### config.mk
export PLATFORM = asap7
export DESIGN_NAME = mem_wb_stage
export DESIGN_NICKNAME = d
export VERILOG_FILES = /design/src/rtl/mem_wb_stage.sv
export SDC_FILE = /design/constraint.sdc
export NUM_CORES = 1
export LEC_CHECK = 0
export BUFFER_PORTS_ARGS = -buffer_cell BUFx2_ASAP7_75t_R
export CAP_MARGIN = 30
export CORE_MARGIN = 1.2
export CORE_UTILIZATION = 51
export CORNER = BC
export DETAILED_ROUTE_END_ITERATION = 8
export PLACE_DENSITY = 0.87
export SLEW_MARGIN = 20
export SYNTH_ARGS = -nofsm -noshare
export SYNTH_HDL_FRONTEND = slang
export SYNTH_SLANG_ARGS = --single-unit
export TNS_END_PERCENT = 30
### constraint.sdc
# times in ps, capacitances in fF
create_clock -name clk -period 210 [get_ports clk]
set_input_delay 10.5 -clock clk [delete_from_list [all_inputs] [get_ports clk]]
set_output_delay 10.5 -clock clk [all_outputs]
set_load 5 [all_outputs]
### src/rtl/mem_wb_stage.sv
// mem_wb_stage: consumer end of the EX/MEM pipeline register.
// Resolves the branch, runs the req/ack data-memory handshake,
// stalls upstream while an access is outstanding, and registers
// the MEM/WB fields for write-back.
// Optional feature: define MEM_TIMEOUT_EN to abort accesses that are
// not acknowledged within TIMEOUT_CYCLES and raise a sticky bus_err.
module mem_wb_stage #(
    parameter int DATA_W         = 32,
    parameter int TIMEOUT_CYCLES = 16
) (
    input  logic              clk,
    input  logic              rst_n,
    input  logic              ex_valid,
    input  logic [DATA_W-1:0] ex_adder,
    input  logic [DATA_W-1:0] ex_alu,
    input  logic              ex_zf,
    input  logic [DATA_W-1:0] ex_rd2,
    input  logic [1:0]        ex_wb,
    input  logic [2:0]        ex_m,
    input  logic [4:0]        ex_dst,
    output logic              stall,
    output logic              pc_src,
    output logic [DATA_W-1:0] branch_target,
    output logic              mem_req,
    output logic              mem_we,
    output logic [DATA_W-1:0] mem_addr,
    output logic [DATA_W-1:0] mem_wdata,
    input  logic [DATA_W-1:0] mem_rdata,
    input  logic              mem_ack,
`ifdef MEM_TIMEOUT_EN
    output logic              bus_err,
`endif
    output logic              wb_valid,
    output logic [1:0]        wb_ctrl,
    output logic [DATA_W-1:0] wb_rdata,
    output logic [DATA_W-1:0] wb_alu,
    output logic [4:0]        wb_dst
);

    typedef enum logic {IDLE, ACCESS} state_t;

    state_t            state_q, state_d;
    logic              mem_req_q, mem_req_d;
    logic              mem_we_q, mem_we_d;
    logic [DATA_W-1:0] mem_addr_q, mem_addr_d;
    logic [DATA_W-1:0] mem_wdata_q, mem_wdata_d;
    logic [1:0]        lat_wb_q, lat_wb_d;
    logic [DATA_W-1:0] lat_alu_q, lat_alu_d;
    logic [4:0]        lat_dst_q, lat_dst_d;
    logic              wb_valid_q, wb_valid_d;
    logic [1:0]        wb_ctrl_q, wb_ctrl_d;
    logic [DATA_W-1:0] wb_rdata_q, wb_rdata_d;
    logic [DATA_W-1:0] wb_alu_q, wb_alu_d;
    logic [4:0]        wb_dst_q, wb_dst_d;
    logic              memop;
    logic              timeout_hit;

`ifdef MEM_TIMEOUT_EN
    logic [7:0]        tmo_cnt_q, tmo_cnt_d;
    logic              bus_err_q, bus_err_d;

    // Abort fires in the last ACCESS cycle that still has no ack
    assign timeout_hit = (state_q == ACCESS) && !mem_ack &&
                         (tmo_cnt_q == 8'(TIMEOUT_CYCLES - 1));
    assign bus_err     = bus_err_q;
`else
    assign timeout_hit = 1'b0;
`endif

    assign memop         = ex_valid & (ex_m[1] | ex_m[0]);
    assign pc_src        = ex_valid & ex_m[2] & ex_zf;
    assign branch_target = ex_adder;
    assign stall         = ((state_q == IDLE) & memop) |
                           ((state_q == ACCESS) & ~mem_ack & ~timeout_hit);

    assign mem_req   = mem_req_q;
    assign mem_we    = mem_we_q;
    assign mem_addr  = mem_addr_q;
    assign mem_wdata = mem_wdata_q;
    assign wb_valid  = wb_valid_q;
    assign wb_ctrl   = wb_ctrl_q;
    assign wb_rdata  = wb_rdata_q;
    assign wb_alu    = wb_alu_q;
    assign wb_dst    = wb_dst_q;

    // Next-state and next-output logic for the IDLE/ACCESS handshake FSM
    always_comb begin
        state_d     = state_q;
        mem_req_d   = mem_req_q;
        mem_we_d    = mem_we_q;
        mem_addr_d  = mem_addr_q;
        mem_wdata_d = mem_wdata_q;
        lat_wb_d    = lat_wb_q;
        lat_alu_d   = lat_alu_q;
        lat_dst_d   = lat_dst_q;
        wb_valid_d  = wb_valid_q;
        wb_ctrl_d   = wb_ctrl_q;
        wb_rdata_d  = wb_rdata_q;
        wb_alu_d    = wb_alu_q;
        wb_dst_d    = wb_dst_q;
`ifdef MEM_TIMEOUT_EN
        tmo_cnt_d   = tmo_cnt_q;
        bus_err_d   = bus_err_q;
`endif
        case (state_q)
            IDLE: begin
                if (memop) begin
                    state_d     = ACCESS;
                    mem_req_d   = 1'b1;
                    mem_we_d    = ex_m[0];
                    mem_addr_d  = ex_alu;
                    mem_wdata_d = ex_rd2;
                    lat_wb_d    = ex_wb;
                    lat_alu_d   = ex_alu;
                    lat_dst_d   = ex_dst;
                    wb_valid_d  = 1'b0;
`ifdef MEM_TIMEOUT_EN
                    tmo_cnt_d   = 8'd0;
`endif
                end else begin
                    wb_valid_d  = ex_valid;
                    wb_ctrl_d   = ex_wb;
                    wb_alu_d    = ex_alu;
                    wb_dst_d    = ex_dst;
                    wb_rdata_d  = '0;
                end
            end
            ACCESS: begin
                wb_valid_d = 1'b0;
                if (mem_ack) begin
                    state_d    = IDLE;
                    mem_req_d  = 1'b0;
                    wb_rdata_d = mem_we_q ? '0 : mem_rdata;
                    wb_ctrl_d  = lat_wb_q;
                    wb_alu_d   = lat_alu_q;
                    wb_dst_d   = lat_dst_q;
                    wb_valid_d = 1'b1;
                end else if (timeout_hit) begin
                    state_d    = IDLE;
                    mem_req_d  = 1'b0;
                    wb_rdata_d = '0;
                    wb_ctrl_d  = 2'b00;
                    wb_alu_d   = lat_alu_q;
                    wb_dst_d   = lat_dst_q;
                    wb_valid_d = 1'b1;
`ifdef MEM_TIMEOUT_EN
                    bus_err_d  = 1'b1;
`endif
                end else begin
`ifdef MEM_TIMEOUT_EN
                    tmo_cnt_d  = tmo_cnt_q + 8'd1;
`endif
                end
            end
            default: state_d = IDLE;
        endcase
    end

    // State and output registers; async reset abandons any access in flight
    always_ff @(posedge clk or negedge rst_n) begin
        if (!rst_n) begin
            state_q     <= IDLE;
            mem_req_q   <= 1'b0;
            mem_we_q    <= 1'b0;
            mem_addr_q  <= '0;
            mem_wdata_q <= '0;
            lat_wb_q    <= 2'b00;
            lat_alu_q   <= '0;
            lat_dst_q   <= 5'd0;
            wb_valid_q  <= 1'b0;
            wb_ctrl_q   <= 2'b00;
            wb_rdata_q  <= '0;
            wb_alu_q    <= '0;
            wb_dst_q    <= 5'd0;
`ifdef MEM_TIMEOUT_EN
            tmo_cnt_q   <= 8'd0;
            bus_err_q   <= 1'b0;
`endif
        end else begin
            state_q     <= state_d;
            mem_req_q   <= mem_req_d;
            mem_we_q    <= mem_we_d;
            mem_addr_q  <= mem_addr_d;
            mem_wdata_q <= mem_wdata_d;
            lat_wb_q    <= lat_wb_d;
            lat_alu_q   <= lat_alu_d;
            lat_dst_q   <= lat_dst_d;
            wb_valid_q  <= wb_valid_d;
            wb_ctrl_q   <= wb_ctrl_d;
            wb_rdata_q  <= wb_rdata_d;
            wb_alu_q    <= wb_alu_d;
            wb_dst_q    <= wb_dst_d;
`ifdef MEM_TIMEOUT_EN
            tmo_cnt_q   <= tmo_cnt_d;
            bus_err_q   <= bus_err_d;
`endif
        end
    end

endmodule

### asap7_excerpts/config.mk
# Excerpt of asap7/config.mk
# The design's config.mk overrides what is set with ?=.
export DONT_USE_CELLS          = *x1p*_ASAP7* *xp*_ASAP7*
export DONT_USE_CELLS          += SDF* ICG*
export IO_PLACER_H             ?= M4
export IO_PLACER_V             ?= M5
export MIN_ROUTING_LAYER       ?= M2
export MIN_CLK_ROUTING_LAYER   ?= M4
export MAX_ROUTING_LAYER       ?= M7
### asap7_excerpts/tech.lef
# Excerpt of asap7/lef/asap7_tech_1x_201209.lef
LAYER M1
  TYPE ROUTING ;
  DIRECTION VERTICAL ;
  PITCH 0.036 ;
  WIDTH 0.018 ;
END M1
LAYER M2
  TYPE ROUTING ;
  DIRECTION HORIZONTAL ;
  WIDTH 0.018 ;
  PITCH 0.045 0.036 ;
END M2
LAYER M3
  TYPE ROUTING ;
  DIRECTION VERTICAL ;
  PITCH 0.036 ;
  WIDTH 0.018 ;
END M3
LAYER M4
  TYPE ROUTING ;
  DIRECTION HORIZONTAL ;
  PITCH 0.048 ;
  WIDTH 0.024 ;
END M4
LAYER M5
  TYPE ROUTING ;
  DIRECTION VERTICAL ;
  PITCH 0.048 ;
  WIDTH 0.024 ;
END M5
LAYER M6
  TYPE ROUTING ;
  DIRECTION HORIZONTAL ;
  PITCH 0.064 ;
  WIDTH 0.032 ;
END M6
LAYER M7
  TYPE ROUTING ;
  DIRECTION VERTICAL ;
  PITCH 0.064 ;
  WIDTH 0.032 ;
  TYPE ROUTING ;
  DIRECTION VERTICAL ;
END M7
# Excerpt of asap7/lef/asap7sc7p5t_28_R_1x_220121a.lef
SITE asap7sc7p5t
  CLASS CORE ;
  SIZE 0.054 BY 0.270 ;
END asap7sc7p5t
### asap7_excerpts/setRC.tcl
# Excerpt of asap7/setRC.tcl
# Resistance in kohm and capacitance in fF, per um of wire. Final timing uses extracted values instead.
set_layer_rc -layer M2 -resistance 4.62311E-02 -capacitance 1.84542E-01
set_layer_rc -layer M3 -resistance 3.63251E-02 -capacitance 1.53955E-01
set_layer_rc -layer M4 -resistance 2.03083E-02 -capacitance 1.89434E-01
set_layer_rc -layer M5 -resistance 1.93005E-02 -capacitance 1.71593E-01
set_layer_rc -layer M6 -resistance 1.18619E-02 -capacitance 1.76146E-01
set_layer_rc -layer M7 -resistance 1.25311E-02 -capacitance 1.47030E-01
set_wire_rc -signal -resistance 3.23151E-02 -capacitance 1.73323E-01
set_wire_rc -clock -resistance 5.13971E-02 -capacitance 1.44549E-01
### asap7_excerpts/cells.lib
/* Excerpt of the cell library that the flow read, with its values unchanged. It holds, for a
   selection of cell families, the type with the most total area after synthesis (run 1). It also
   covers part of the worst setup path after layout (run 1). Delay tables are given for some arcs of
   that path. Of an arc's conditions, only those that set its delay on the path are kept. All files
   have the units and conditions of the first. Other cells, attributes and tables are omitted. */
/* asap7/lib/NLDM/asap7sc7p5t_AO_RVT_FF_nldm_211120.lib.gz */
library (asap7sc7p5t_AO_RVT_FF_nldm_211120) {
  delay_model : table_lookup;
  capacitive_load_unit (1,ff);
  leakage_power_unit : "1pW";
  time_unit : "1ps";
  voltage_unit : "1V";
  input_threshold_pct_fall : 50;
  input_threshold_pct_rise : 50;
  nom_temperature : 0;
  nom_voltage : 0.77;
  output_threshold_pct_fall : 50;
  output_threshold_pct_rise : 50;
  slew_lower_threshold_pct_fall : 10;
  slew_lower_threshold_pct_rise : 10;
  slew_upper_threshold_pct_fall : 90;
  slew_upper_threshold_pct_rise : 90;
  operating_conditions (PVT_0P77V_0C) {
    process : 1;
    temperature : 0;
    voltage : 0.77;
  }
  cell (AO21x1_ASAP7_75t_R) {
    area : 0.08748;
    leakage_power () {
      value : 82.0151;
    }
    pin (Y) {
      direction : output;
      function : "(A1 * A2) + (B)";
    }
    pin (A1) {
      direction : input;
      capacitance : 0.620008;
    }
    pin (A2) {
      direction : input;
      capacitance : 0.634173;
    }
    pin (B) {
      direction : input;
      capacitance : 0.634463;
    }
  }
}
/* asap7/lib/NLDM/asap7sc7p5t_INVBUF_RVT_FF_nldm_220122.lib.gz */
library (asap7sc7p5t_INVBUF_RVT_FF_nldm_211120) {
  cell (INVx1_ASAP7_75t_R) {
    area : 0.04374;
    leakage_power () {
      value : 32.6162;
    }
    pin (Y) {
      direction : output;
      function : "!A";
    }
    pin (A) {
      direction : input;
      capacitance : 0.683716;
    }
  }
}
/* asap7/lib/NLDM/asap7sc7p5t_OA_RVT_FF_nldm_211120.lib.gz */
library (asap7sc7p5t_OA_RVT_FF_nldm_211120) {
  lu_table_template (delay_template_7x7_x1) {
    variable_1 : input_net_transition;
    variable_2 : total_output_net_capacitance;
  }
  cell (OA211x2_ASAP7_75t_R) {
    area : 0.11664;
    pin (Y) {
      direction : output;
      function : "(A1 * B * C) + (A2 * B * C)";
      timing () {
        related_pin : "B";
        timing_sense : positive_unate;
        timing_type : combinational;
        when : "(A1 * A2 * C)";
        cell_fall (delay_template_7x7_x1) {
          index_1 ("5, 10, 20, 40, 80, 160, 320");
          index_2 ("1.44, 2.88, 5.76, 11.52, 23.04, 46.08, 92.16");
          values ( \
            "25.5709, 28.4498, 33.0229, 40.6906, 54.6497, 81.6411, 135.344", \
            "27.1545, 30.0301, 34.6137, 42.2793, 56.2518, 83.2508, 136.919", \
            "30.2822, 33.1619, 37.7473, 45.4664, 59.4371, 86.4662, 140.152", \
            "37.2423, 40.0897, 44.6696, 52.339, 66.1468, 93.1346, 146.809", \
            "48.6831, 51.7503, 56.5542, 64.3494, 78.3568, 105.297, 158.872", \
            "65.2794, 68.6959, 73.9071, 82.1731, 96.3258, 123.216, 176.919", \
            "90.0987, 93.9446, 99.7867, 108.586, 123.282, 150.49, 204.032" \
          );
        }
      }
    }
    pin (A1) {
      direction : input;
      capacitance : 0.541166;
    }
    pin (A2) {
      direction : input;
      capacitance : 0.570419;
    }
    pin (B) {
      direction : input;
      capacitance : 0.437017;
    }
    pin (C) {
      direction : input;
      capacitance : 0.447261;
    }
  }
}
/* asap7/lib/NLDM/asap7sc7p5t_SIMPLE_RVT_FF_nldm_211120.lib.gz */
library (asap7sc7p5t_SIMPLE_RVT_FF_nldm_250407) {
  lu_table_template (delay_template_7x7) {
    variable_1 : input_net_transition;
    variable_2 : total_output_net_capacitance;
  }
  cell (AND2x2_ASAP7_75t_R) {
    area : 0.08748;
    cell_leakage_power : 91.3895;
    leakage_power () {
      value : 91.3895;
    }
    pin (Y) {
      direction : output;
      function : "(A * B)";
      timing () {
        related_pin : "B";
        timing_sense : positive_unate;
        timing_type : combinational;
        cell_fall (delay_template_7x7) {
          index_1 ("5, 10, 20, 40, 80, 160, 320");
          index_2 ("1.44, 2.88, 5.76, 11.52, 23.04, 46.08, 92.16");
          values ( \
            "13.9294, 16.1726, 19.993, 26.9498, 40.448, 67.2566, 120.767", \
            "15.5715, 17.8149, 21.6388, 28.6146, 42.1023, 68.8939, 122.448", \
            "18.7696, 20.9977, 24.8384, 31.8057, 45.2973, 72.1149, 125.675", \
            "23.5796, 25.9486, 29.8863, 36.932, 50.426, 77.243, 130.764", \
            "30.38, 32.9329, 37.0757, 44.2087, 57.7727, 84.57, 138.107", \
            "40.1348, 43.0062, 47.404, 54.7516, 68.3536, 95.1079, 148.678", \
            "54.5025, 57.6843, 62.6229, 70.5026, 84.3015, 110.899, 164.382" \
          );
        }
      }
    }
    pin (A) {
      direction : input;
      capacitance : 0.565527;
    }
    pin (B) {
      direction : input;
      capacitance : 0.577011;
    }
  }
}
/* asap7/lib/NLDM/asap7sc7p5t_SEQ_RVT_FF_nldm_220123.lib */
library (asap7sc7p5t_SEQ_RVT_FF_nldm_220123) {
  lu_table_template (delay_template_7x7) {
    variable_1 : input_net_transition;
    variable_2 : total_output_net_capacitance;
  }
  cell (DFFASRHQNx1_ASAP7_75t_R) {
    area : 0.37908;
    leakage_power () {
      value : 190.671;
    }
    pin (QN) {
      direction : output;
      function : "IQN";
      timing () {
        related_pin : "CLK";
        timing_sense : non_unate;
        timing_type : rising_edge;
        cell_fall (delay_template_7x7) {
          index_1 ("5, 10, 20, 40, 80, 160, 320");
          index_2 ("0.72, 1.44, 2.88, 5.76, 11.52, 23.04, 46.08");
          values ( \
            "36.5224, 40.4407, 46.7566, 56.3899, 71.9257, 99.6584, 153.253", \
            "38.0546, 41.9779, 48.2945, 57.9249, 73.4601, 101.169, 154.744", \
            "40.8568, 44.7739, 51.0991, 60.73, 76.2625, 103.966, 157.508", \
            "45.0069, 48.9207, 55.2367, 64.8754, 80.4174, 108.155, 161.747", \
            "50.5199, 54.4289, 60.7485, 70.3828, 85.9414, 113.695, 167.257", \
            "57.7569, 61.6462, 67.9493, 77.5765, 93.1119, 120.851, 174.49", \
            "66.8251, 70.6945, 76.9778, 86.5942, 102.135, 129.85, 183.41" \
          );
        }
      }
    }
    pin (CLK) {
      direction : input;
      capacitance : 0.503152;
    }
    pin (D) {
      direction : input;
      capacitance : 0.623429;
    }
    pin (RESETN) {
      direction : input;
      capacitance : 0.802909;
    }
    pin (SETN) {
      direction : input;
      capacitance : 1.16446;
    }
    ff (IQN,IQNN) {
      clear : "!SETN";
      clocked_on : "CLK";
      next_state : "!D";
      preset : "!RESETN";
    }
  }
}
# == Word-level counts from Yosys, hierarchy flattened ==
# Index checks and enable logic that the tools add are counted.
# W data, S select, Z words.
# classes
n_eq_ne,3
mux,22
n_bitwise,9
reduce_logical,3
# ops
op,count
$mux W32,5
$pmux W32 S2,2
$mux W5,2
$pmux W5 S2,1
$mux W1,6
$ne A2 B2 Y1 const B,3
$pmux W1 S2,3
$reduce_and A2 Y1,3
$and A1 B1 Y1,5
$mux W2,2
$pmux W2 S2,1
$not A1 Y1,2
$or A1 B1 Y1,2
# totals
regBits,146
in_bits,143
out_inout_bits,172
word_cells,49

# == Depth between registers and ports, before layout ==
# Gate-level depths: netlist (run 1).
# depth
word_depth,4
ltp_mapped,6
depth_no_buf,3

# == Worst setup path after synthesis (run 1) ==
# No wires, ideal clock.
# synth_path
path_type,register to register
start,register state_q
end,"register wb_alu_q[10], in the netlist wb_alu[10]"
setup_time_ps,14.6
t_arrival_ps,164.6
t_required_ps,195.4
setup_slack_ps,30.8
path_stages_with_launch,7
path_buffers,3
period_less_slack_ps,179.2
cell_sequence,DFFASRHQNx1 > OA211x2 > BUFx4f > BUFx3 > BUFx6f > OAI21x1 > OA21x2
# synth_between
elab_chain_len,3
word_cells_on_any_way,5
cone_classes,eq/ne: 2; mux: 1; bitwise: 1; reduce/logical: 1
# synth_rtl
item,line,rtl
start: declaration,42,"state_t state_q, state_d;"
start signal: assignment,180,state_q <= state_d;
$not A1 Y1 (no source line),--,
$ne A2 B2 Y1 (no source line),--,
$reduce_and A2 Y1 (no source line),--,
end signal: assignment,191,wb_alu_q <= wb_alu_d;
end: declaration,53,"logic [DATA_W-1:0] wb_alu_q, wb_alu_d;"
# Parallel ways exist; a longest one is shown, timed or not.
# A chain may end at the register's enable or synchronous reset.

# == Worst setup path after layout (run 1) ==
# layout_path
start,register state_q
end,"register mem_wdata_q[9], in the netlist mem_wdata[9]"
# layout_between
elab_chain_len,2
# layout_rtl
item,line,rtl
$not A1 Y1 (no source line),--,
$reduce_and A2 Y1 (no source line),--,
end signal: assignment,184,mem_wdata_q <= mem_wdata_d;
end: declaration,46,"logic [DATA_W-1:0] mem_wdata_q, mem_wdata_d;"
# Every way passes these cells.

# == Use of the excerpt's cells after synthesis (run 1) ==
# synth_cells_by_type
lib_cell,count,area_um2
DFFASRHQNx1,146,55.346
AO21x1,142,12.422
AND2x2,95,8.311
INVx1,141,6.167
OA211x2,1,0.117
types not in the excerpt (14),220,21.068
all cells,745,103.431

# == Cell delays on the worst setup path of the routed design (run 1) ==
# Extracted parasitics: loads include the wires, and delays are computed at the effective capacitance, not at the whole load.
# layout_path_start
path_type,register to register
launch_clk_at_ps,60.8
# layout_arcs
lib_cell,arc,edges,wire_delay_in_ps,input_transition_ps,output_load_fF,cell_delay_ps
DFFASRHQNx1,CLK -> QN,rise -> fall,0.0,10.9,3.68,51.1
OA211x2,B -> Y,fall -> fall,0.3,31.8,2.04,35.5
BUFx3,A -> Y,fall -> fall,0.1,12.8,3.90,17.1
BUFx6f,A -> Y,fall -> fall,0.4,10.4,54.96,21.5
AND2x2,B -> Y,fall -> fall,26.3,94.0,1.05,31.4
BUFx2,A -> Y,fall -> fall,0.1,9.1,0.80,13.7
AO21x1,B -> Y,fall -> fall,0.1,5.4,0.73,15.1
# layout_capture
t_arrival_ps,273.5
t_required_ps,265.0
setup_slack_ps,-8.5

==> metrics, run 1 <==
CP required=265 ps; post-route setup slack=-8.52 ps; Post-synth top cells=146 x DFFASRHQNx1, 142 x AO21x1, 141 x INVx1; Ys Warns=1; vias in the first global route=around 9000; Period Utilization, post-route=104%; vias=10000; Area contributors post-synth=DFFASRHQNx1 54%, AO21x1 12%, AND2x2 8.0%, INVx1 6.0%, BUFx2 4.9%; setup tns final=-68.1 ps; Die H=16.6 um; CTS buffer count=17; Crit Path Class=register to register; Max-Slew Margin vs Limit=57.6%; max_cap viols=0; Cell Count, Final, Fillers Out=1552; RSZ-0062 raised after global routing=true; GRT Resource Usage Total=13.2%; failing checks=negative setup slack; area of the multi-input gates=between 30 and 40 um^2; nets@finish=1578; area share of the largest cell type after synthesis=a little over half; DR DRC count=0; worst-skew pair later-pin latency=63 ps; core area=199 um^2; DR vias/cell=6.46; Max Fclk=4580 MHz; grt ovf=0; Worst Path Arrival=274 ps; max incr delay on CP=51 ps; critical path endpoint category=register; wire length per cell=about 2.2 um; CTS tree=done; fraction of layout cells with a size suffix above 1=54.1%; worst path cell trace=OA211x2, BUFx3, BUFx6f, AND2x2, BUFx2, AO21x1; Tmin final=219 ps; Slowest-stage cell, CP=DFFASRHQNx1; Initial DRC Count=264; FF+latch area=55.3 um^2; count leader, synth=DFFASRHQNx1; leakage=roughly 80 nW; syn_area_per_cell=around 0.14 um^2; DRT Pass-1 Iters=4; power density relative to cell area=25400 mW/mm^2; outcome=complete, but fails checks; Finish-stage setup viols=14; Worst-Margin Slew=136 ps; worst clock skew=approximately 5.3 ps; Detailed Place HPWL=1790 um; Die Span X=around 17 um; Reg clk slew, reported paths=12 ps; M4 usage=4.41%; sequential area share after synthesis=53.5%; Max VDD drop=0.00918 V; Root Driver=BUFx4; CTS Sinks=146; Clock Tree Buf Depth=2; busiest layer in global routing=M3; crit path launch type=register; worst hold path type=input pin to async pin; M2 Use GR=26.5%; Synth Register Bits=146; Core Rows=52; ys flop type=DFFASRHQNx1; Pins Over Slew Limit=0; Yosys top cell by area=DFFASRHQNx1; number of port buffers=250; CTS HTree Levels=4; Area growth syn-to-layout=52.4%; antenna cell count=0; Crit Path Max Fanout=53; M3 GRT Util=28.1%; FFs w/ async S/R, synth=100%; cell count after synthesis=~750; GPL Wtd Cong=~0.57; Die ar.=277 um^2; pin count of the biggest net entering global routing=54; Placed Instances=1180; filler instances=736; first-pass GRT wire length=4680 um; I/O pin count=315; drt total wl=~3400 um; Mapped Area=between 100 and 150 um^2; Fin. Hold Viols=0; starting density of the core=52.1%; Yosys cell types=19; number of antenna-violating nets in the routed design=0
final cells by class:
class                   count  share of cell area (%)
multi-input cells         373                    22.4
inverters                 141                    3.92
repair buffers            610                    29.1
clock inverters             9                   0.500
well taps                 104                    1.92
clock buffers              23                    2.99
flip-flops and latches    146                    35.1
tie cells                 146                    4.05
per-stage QoR:
step	hold WS (ps)	power (mW)	setup slack, ps	util, %	area (um^2)
floorplan	-6.40	2.35	30.8	-	110
global placement	21.1	2.68	33.5	63.7	127
detailed placement	21.1	2.69	31.7	63.7	127
CTS	-27.2	3.91	2.68	75.9	151
global route	1.10	4.10	-9.11	79.3	158
finish	2.43	4.00	-8.52	79.3	158
cells by family (layout without fill, tap and decap cells):
logic type | after synthesis | after routing | synth area share (%)
AND/OR/NAND/NOR | 147 | 147 | 12.9
AO/OA/AOI/OAI | 226 | 226 | 20.9
flip-flops | 146 | 146 | 53.5
other | 1 | 146 | 0.0423
buffers and inverters | 225 | 783 | 12.7
state kept, by name, summed over array words and instances, names as in the netlist:
register / flops
lat_alu_q: 32
lat_dst_q: 5
lat_wb_q: 2
mem_req: 1
mem_wdata: 32
mem_we: 1
state_q: 1
wb_alu: 32
wb_ctrl: 2
wb_dst: 5
wb_rdata: 32
wb_valid: 1
report_power, final:
part | total [mW] | internal (mW) | switching (mW)
Combinational | 1.62 | 0.692 | 0.927
Sequential | 1.29 | 1.15 | 0.134
Clock | 1.10 | 0.655 | 0.443
Total | 4.00 | 2.50 | 1.50
placed cells by master, fill, tap and decap left out, types with 2 or more instances in the layout:
master | netlist | final
INVx4 | 0 | 3
OA21x2 | 41 | 41
BUFx12 | 0 | 5
BUFx2 | 69 | 583
AND2x2 | 95 | 91
BUFx3 | 3 | 13
INVx1 | 141 | 140
AO21x1 | 142 | 142
OAI21x1 | 40 | 40
DFFASRHQNx1 | 146 | 146
NOR2x1 | 15 | 14
INVx5 | 0 | 3
BUFx10 | 0 | 16
BUFx4 | 0 | 3
AND4x1 | 32 | 32
TIEHIx1 | 1 | 146
BUFx6f | 8 | 10
BUFx12f | 0 | 2
OR2x2 | 3 | 2
AND2x4 | 0 | 4
INVx3 | 0 | 3
per-layer routing:
metal	routed length (um)	vias up
M7	0	-
M6	9	0
M5	204	22
M4	498	235
M3	1750	1104
M2	899	5110
M1	-	3548
path summary, 6_finish.rpt:
| kind | from | to | slack [ps] | depth (start not counted) |
|---|---|---|---|---|
| max | state_q | mem_wdata[9] | -9 | 6 |
| min | rst_n | wb_alu[24] | 2 | 5 |
| max reg2reg | state_q | mem_wdata[9] | -9 | 6 |
| min reg2reg | mem_req | mem_req | 47 | 2 |
| max in group asynchronous | rst_n | mem_wdata[22] | 149 | 5 |
| min in group clk | ex_alu[7] | wb_alu[7] | 4 | 5 |
repair_timing:
action | CTS | global route
gates cloned | 3 | 0
setup buffers | 3 | 0
hold buffers | 244 | 90
gates resized for setup | 7 | 4
setup endpoints to repair | 1 | 14
pin swaps | 2 | 0
endpoints found under the hold margin | 180 | 61
worst max-delay path: cells and delay by family, from the launching register on:
family                 cells  cell delay (ps)
AOI/OAI and AO/OA          2               51
buffers and inverters      3               52
and+or+nand+nor            1               31
DFF                        1               51
Note: power is estimated with default switching activity, not from simulation.
==> run 2, diff against run 1 <==
- CAP_MARGIN: 30 -> not set
- CORE_MARGIN: 1.2 -> not set
==> run 2 against run 1 <==
  * The flow still finishes with violations (negative setup slack)
  * Clock power hardly changed
  * Total power is 0.45% lower
  * Clock skew is 0.77 ps lower
  * Final cell count fell by 0.13%
  * Setup slack better by 7.7 ps
  * Count of clock-buffer cells in the layout increased by 1
  * Critical path depth is 1 higher
  * Wire length fell by 8.7%
  * Sequential share of layout area grew 0.10 points
  * Sequential cell count did not move
  * Critical endpoint is now mem_wdata[5]
  * Largest power group unchanged
==> metrics, run 2 (synthesis results as in run 1) <==
outcome=complete, but fails checks; failing checks=negative setup slack; I/O pin count=roughly 320; nets@finish=1576; drt total wl=3060 um; DRT Pass-1 Iters=4; DR vias/cell=6.33; GRT Resource Usage Total=13.2%; Max-Slew Margin vs Limit=about 62%; most frequent cells in the layout=579 x BUFx2, 146 x DFFASRHQNx1, 146 x TIEHIx1, 142 x AO21x1, 140 x INVx1; wire length per cell=1.98 um; Die H=16.2 um; CTS Sinks=146; crit path launch type=register; number of port buffers=250; CTS tree=done; post-route setup slack=-0.857 ps; Crit Path Class=register to register; worst clock skew=4.52 ps; Max Fclk=4740 MHz; Worst Path Arrival=257 ps; FF+latch area=55.3 um^2; Initial DRC Count=263; worst hold path type=input pin to async pin; area of the multi-input gates=35.1 um^2; Core Rows=52; power density relative to cell area=25400 mW/mm^2; Worst R2R Path Depth=7; Clock Tree Buf Depth=2; Root Driver=BUFx4; worst-skew pair later-pin latency=roughly 62 ps; Detailed Place HPWL=1730 um; commonest non-fill, non-tap cell in the layout=BUFx2; Reg clk slew, reported paths=14 ps; leakage=80.0 nW; filler instances=791; critical path endpoint category=register; DR DRC count=0; Fin Hold WS=around 1.2 ps; CP required=257 ps; Finish-stage setup viols=1; grt ovf=0; WL M2=867 um; CTS buffer count=17; Crit Path Max Fanout=44; worst path cell trace=BUFx6f, BUFx6f, AND2x4, OAI21x1, BUFx10, OA21x2, BUFx2; Slowest-stage cell, CP=DFFASRHQNx1; Worst R2R End=mem_wdata[5]; M4 Wirelength=422 um; core area=about 200 um^2; max incr delay on CP=48 ps; r2r setup slk=-0.9 ps; Die Span X=between 15 and 20 um; M3 GRT Util=27.7%; starting density of the core=51.9%; Area after DPL=127 um^2; Period Utilization, post-route=100%; max_cap viols=0; CTS HTree Levels=4; vias in the first global route=8839; busiest layer in global routing=M3; fraction of layout cells with a size suffix above 1=54.0%; M4 usage=4.95%; Max VDD drop=0.0107 V; pin count of the biggest net entering global routing=49; Area growth syn-to-layout=51.9%; Finished Core Util=78.8%; vias=9806; Final Cell Area=157 um^2; GPL Wtd Cong=0.577; post-place setup slack=~33 ps; antenna cell count=0; M2 Use GR=about 27%; Die ar.=264 um^2; Fin. Hold Viols=0; M3 routed WL=1590 um; reg2reg start=state_q; most numerous cell on the critical path=BUFx6f; first-pass GRT wire length=4450 um; number of antenna-violating nets in the routed design=0; Tmin final=about 210 ps; Worst-Margin Slew=121 ps; Pins Over Slew Limit=0
[run 2: cell count changes in the layout (fill, tap and decap cells not counted), sizes merged]
cell	delta
BUF	-1
INV	-1
[run 2: stage by stage]
stage / power [mW] / setup TNS [ps] / instances
after floorplan: 2.35 / 0 / 890
after global placement: 2.67 / 0 / 1182
after detailed placement: 2.69 / 0 / 1182
after CTS: 3.92 / 0 / 1465
after global routing: 4.09 / -1.35 / 1550
final: 3.99 / -0.857 / 1550
[run 2: layout make-up]
class | instances | share of cell area, %
flip-flops and latches | 146 | 35.2
clock inverters | 8 | 0.464
inverters | 141 | 3.93
multi-input cells | 373 | 22.3
tie cells | 146 | 4.06
repair buffers | 608 | 28.9
clock buffers | 24 | 3.11
well taps | 104 | 1.93
[run 2: how the worst max path moves through the flow]
stage | startpoint | to | slack [ps]
4_1_cts | state_q | stall | 1
2_1_floorplan | state_q | wb_alu[10] | 31
3_3_place_gp | state_q | wb_rdata[25] | 37
6_report | state_q | mem_wdata[5] | -0.9
3_5_place_dp | state_q | wb_rdata[4] | 33
5_1_grt | state_q | mem_wdata[5] | -1
[run 2: power breakdown]
group	total, mW	internal (mW)	switching (mW)
logic	1.60	0.684	0.912
clock network	1.11	0.675	0.436
registers	1.28	1.15	0.126
[run 2: critical path: cells and delay by family (launching register included)]
family / cells / cell delay [ps]
flops: 1 / 48
compound gates: 2 / 37
simple gates: 1 / 18
buf+inv: 4 / 68
[run 2: metal layers]
metal,part of all wire (%),vias up
M5,5.8,16
M4,14,222
M6,0.20,0
M3,52,950
M7,0,-
M1,-,3544
M2,28,5074
[run 2: timing repair]
action	4_1_cts	5_1_grt
pin swaps	2	4
hold buffers	245	85
hold endpoints to repair	193	55
gates cloned	3	0
setup buffers	3	1
gates resized for setup	7	5
endpoints found under the setup margin	1	3
==> run 3, diff against run 2 <==
==> constraint.sdc (replaced) <==
# times in ps, capacitances in fF
create_clock -name clk -period 210 [get_ports clk]
set_input_delay 42 -clock clk [delete_from_list [all_inputs] [get_ports clk]]
set_output_delay 42 -clock clk [all_outputs]
set_load 5 [all_outputs]
==> run 3 against run 2 <==
  * The run still ends with negative setup slack unresolved
  * Clock skew down 0.60 ps
  * Global-route usage decreased by 2.1 points
  * Total power fell by 7.6%
  * Final cell count fell by 18%
  * Critical path depth is 4 lower
  * Count of clock-buffer cells in the layout shrank 6
  * Sequential share of layout area grew 5.6 points
  * Setup slack got worse by 12 ps
  * Via count is 17% lower
  * Fmax down 5.3%
  * Non-clock buffer count decreased by 284
  * Sequential cell count stayed put
==> metrics, run 3 (synthesis results as in run 1) <==
antenna cell count=0; Crit Path Class=register to output port; I/O pin count=315; Fin Hold WS=3.24 ps; DR vias/cell=about 6.5; vias=8182; Finished Core Util=68.0%; grt ovf=0; failing checks=negative setup slack; Tmin final=223 ps; Hold Path Depth=3; critical path endpoint category=output port; Worst Path Arrival=181 ps; power density relative to cell area=27100 mW/mm^2; worst hold path type=input pin to register; combinational share of power=39.1%; Finish-stage setup viols=23; CTS HTree Levels=4; worst clock skew=about 3.9 ps; r2r setup slk=-6 ps; most frequent cells in the layout=296 x BUFx2, 146 x DFFASRHQNx1, 146 x TIEHIx1, 142 x AO21x1, 140 x INVx1; Core Rows=52; pin count of the biggest net entering global routing=83; post-route setup slack=-12.7 ps; Worst R2R End=wb_alu[17]; reg2reg start=state_q; clock share of power=26.3%; Root Driver=BUFx4; Switching Fraction=38.9%; Die Span X=16.2 um; Final Total Pwr=about 3.7 mW; M4 Wirelength=333 um; wire length per cell=approximately 1.9 um; Worst R2R Path Depth=5; CTS Sinks=146; starting density of the core=51.9%; fraction of layout cells with a size suffix above 1=42.8%; Min-Delay Startpoint=ex_rd2[7]; Clock Tree Buf Depth=2; first-pass GRT wire length=3780 um; net switching power=between 1 and 1.5 mW; M3 routed WL=between 1000 and 1500 um; Initial DRC Count=roughly 160; Max Fclk=roughly 4500 MHz; leakage=65.2 nW; Hold EP=mem_wdata[7]; Worst-Margin Slew=between 100 and 150 ps; crit path launch type=register; Final Cell Area=approximately 140 um^2; filler instances=roughly 1000; Die H=16.2 um; RSZ-0062 raised after global routing=true; CP required=~170 ps; Pins Over Slew Limit=0; DR DRC count=0; Die ar.=264 um^2; drt total wl=approximately 2500 um; DRT Pass-1 Iters=3; Detailed Place HPWL=1740 um; vias in the first global route=about 7600; outcome=complete, but fails checks; Area after DPL=127 um^2; worst-skew pair later-pin latency=62 ps; GRT Resource Usage Total=11.1%; CTS tree=done; nets@finish=1292; Area growth syn-to-layout=31.1%; CTS buffer count=17; commonest non-fill, non-tap cell in the layout=BUFx2; Max VDD drop=about 0.0088 V; number of port buffers=250; Crit Path Max Fanout=4; max_cap viols=0; FF+latch area=55.3 um^2; number of antenna-violating nets in the routed design=0; area of the multi-input gates=34.9 um^2; Reg clk slew, reported paths=roughly 13 ps; GPL Wtd Cong=0.569; core area=199 um^2; WL M2=772 um; Max-Slew Margin vs Limit=between 60 and 70%; Flop pwr share=34.6%; Fin. Hold Viols=0; Internal=2.25 mW; Period Utilization, post-route=106%
run 3: cell count changes in the layout (fill, tap and decap cells not counted), moves of 2 or more:
cell / previous run / this run
BUFx6f: 7 / 9
INVx5: 4 / 7
BUFx2: 579 / 296
BUFx12: 5 / 0
INVx3: 2 / 4
BUFx4: 3 / 1
run 3: repair_timing:
| action | in CTS | in global routing |
|---|---|---|
| endpoints found under the setup margin | 1 | 9 |
| setup buffers | 4 | 0 |
| endpoints found under the hold margin | 35 | 34 |
| gates resized for setup | 3 | 1 |
| pin swaps | 2 | 5 |
| cloned | 1 | 0 |
| hold buffers | 14 | 34 |
run 3: worst max path at each step:
stage / startpoint / to / slack (ps) / cells after the start
finish: state_q / stall / -13 / 3
global route: state_q / stall / -20 / 3
CTS: state_q / stall / -15 / 3
detailed placement: ex_valid / wb_alu[17] / 21 / 5
global placement: ex_valid / wb_alu[12] / 23 / 5
floorplan: state_q / stall / 18 / 5
run 3: power groups by stage:
| stage | Combinational, mW | Clock [mW] | Sequential [mW] |
|---|---|---|---|
| 3_5_place_dp | 1.41 | 0 | 1.29 |
| 5_1_grt | 1.49 | 1.01 | 1.28 |
| 4_1_cts | 1.42 | 0.977 | 1.27 |
| 6_report | 1.44 | 0.969 | 1.27 |
| 2_1_floorplan | 1.07 | 0 | 1.28 |
| 3_3_place_gp | 1.39 | 0 | 1.29 |
run 3: final cells by class:
type | instances | area share, %
Tie cell | 146 | 4.71
Multi-Input combinational cell | 373 | 25.8
Timing Repair Buffer | 324 | 18.4
Clock buffer | 18 | 2.61
Inverter | 141 | 4.56
Sequential cell | 146 | 40.8
Clock inverter | 14 | 0.935
Tap cell | 104 | 2.24
run 3: worst max-delay path, stage by stage, from the launching register on:
cell	delay (ps)
DFFASRHQNx1	50
OA211x2	33
OR2x2	20
BUFx6f	14
run 3: through the flow:
stage / instances / setup slack, ps / TNS, ps
floorplan: 890 / 17.7 / 0
global placement: 1181 / 22.6 / 0
detailed placement: 1181 / 20.6 / 0
CTS: 1232 / -14.8 / -14.8
global route: 1266 / -19.6 / -22.1
finish: 1266 / -12.7 / -65.9
run 3: layer usage:
layer	vias up	global-route usage, %	share of wire [%]
M4	220	4.99	14
M3	696	22.4	49
M6	0	0.336	0.24
M2	4274	23.1	31
M5	16	3.92	6.0
M7	-	0	0
M1	2976	-	-
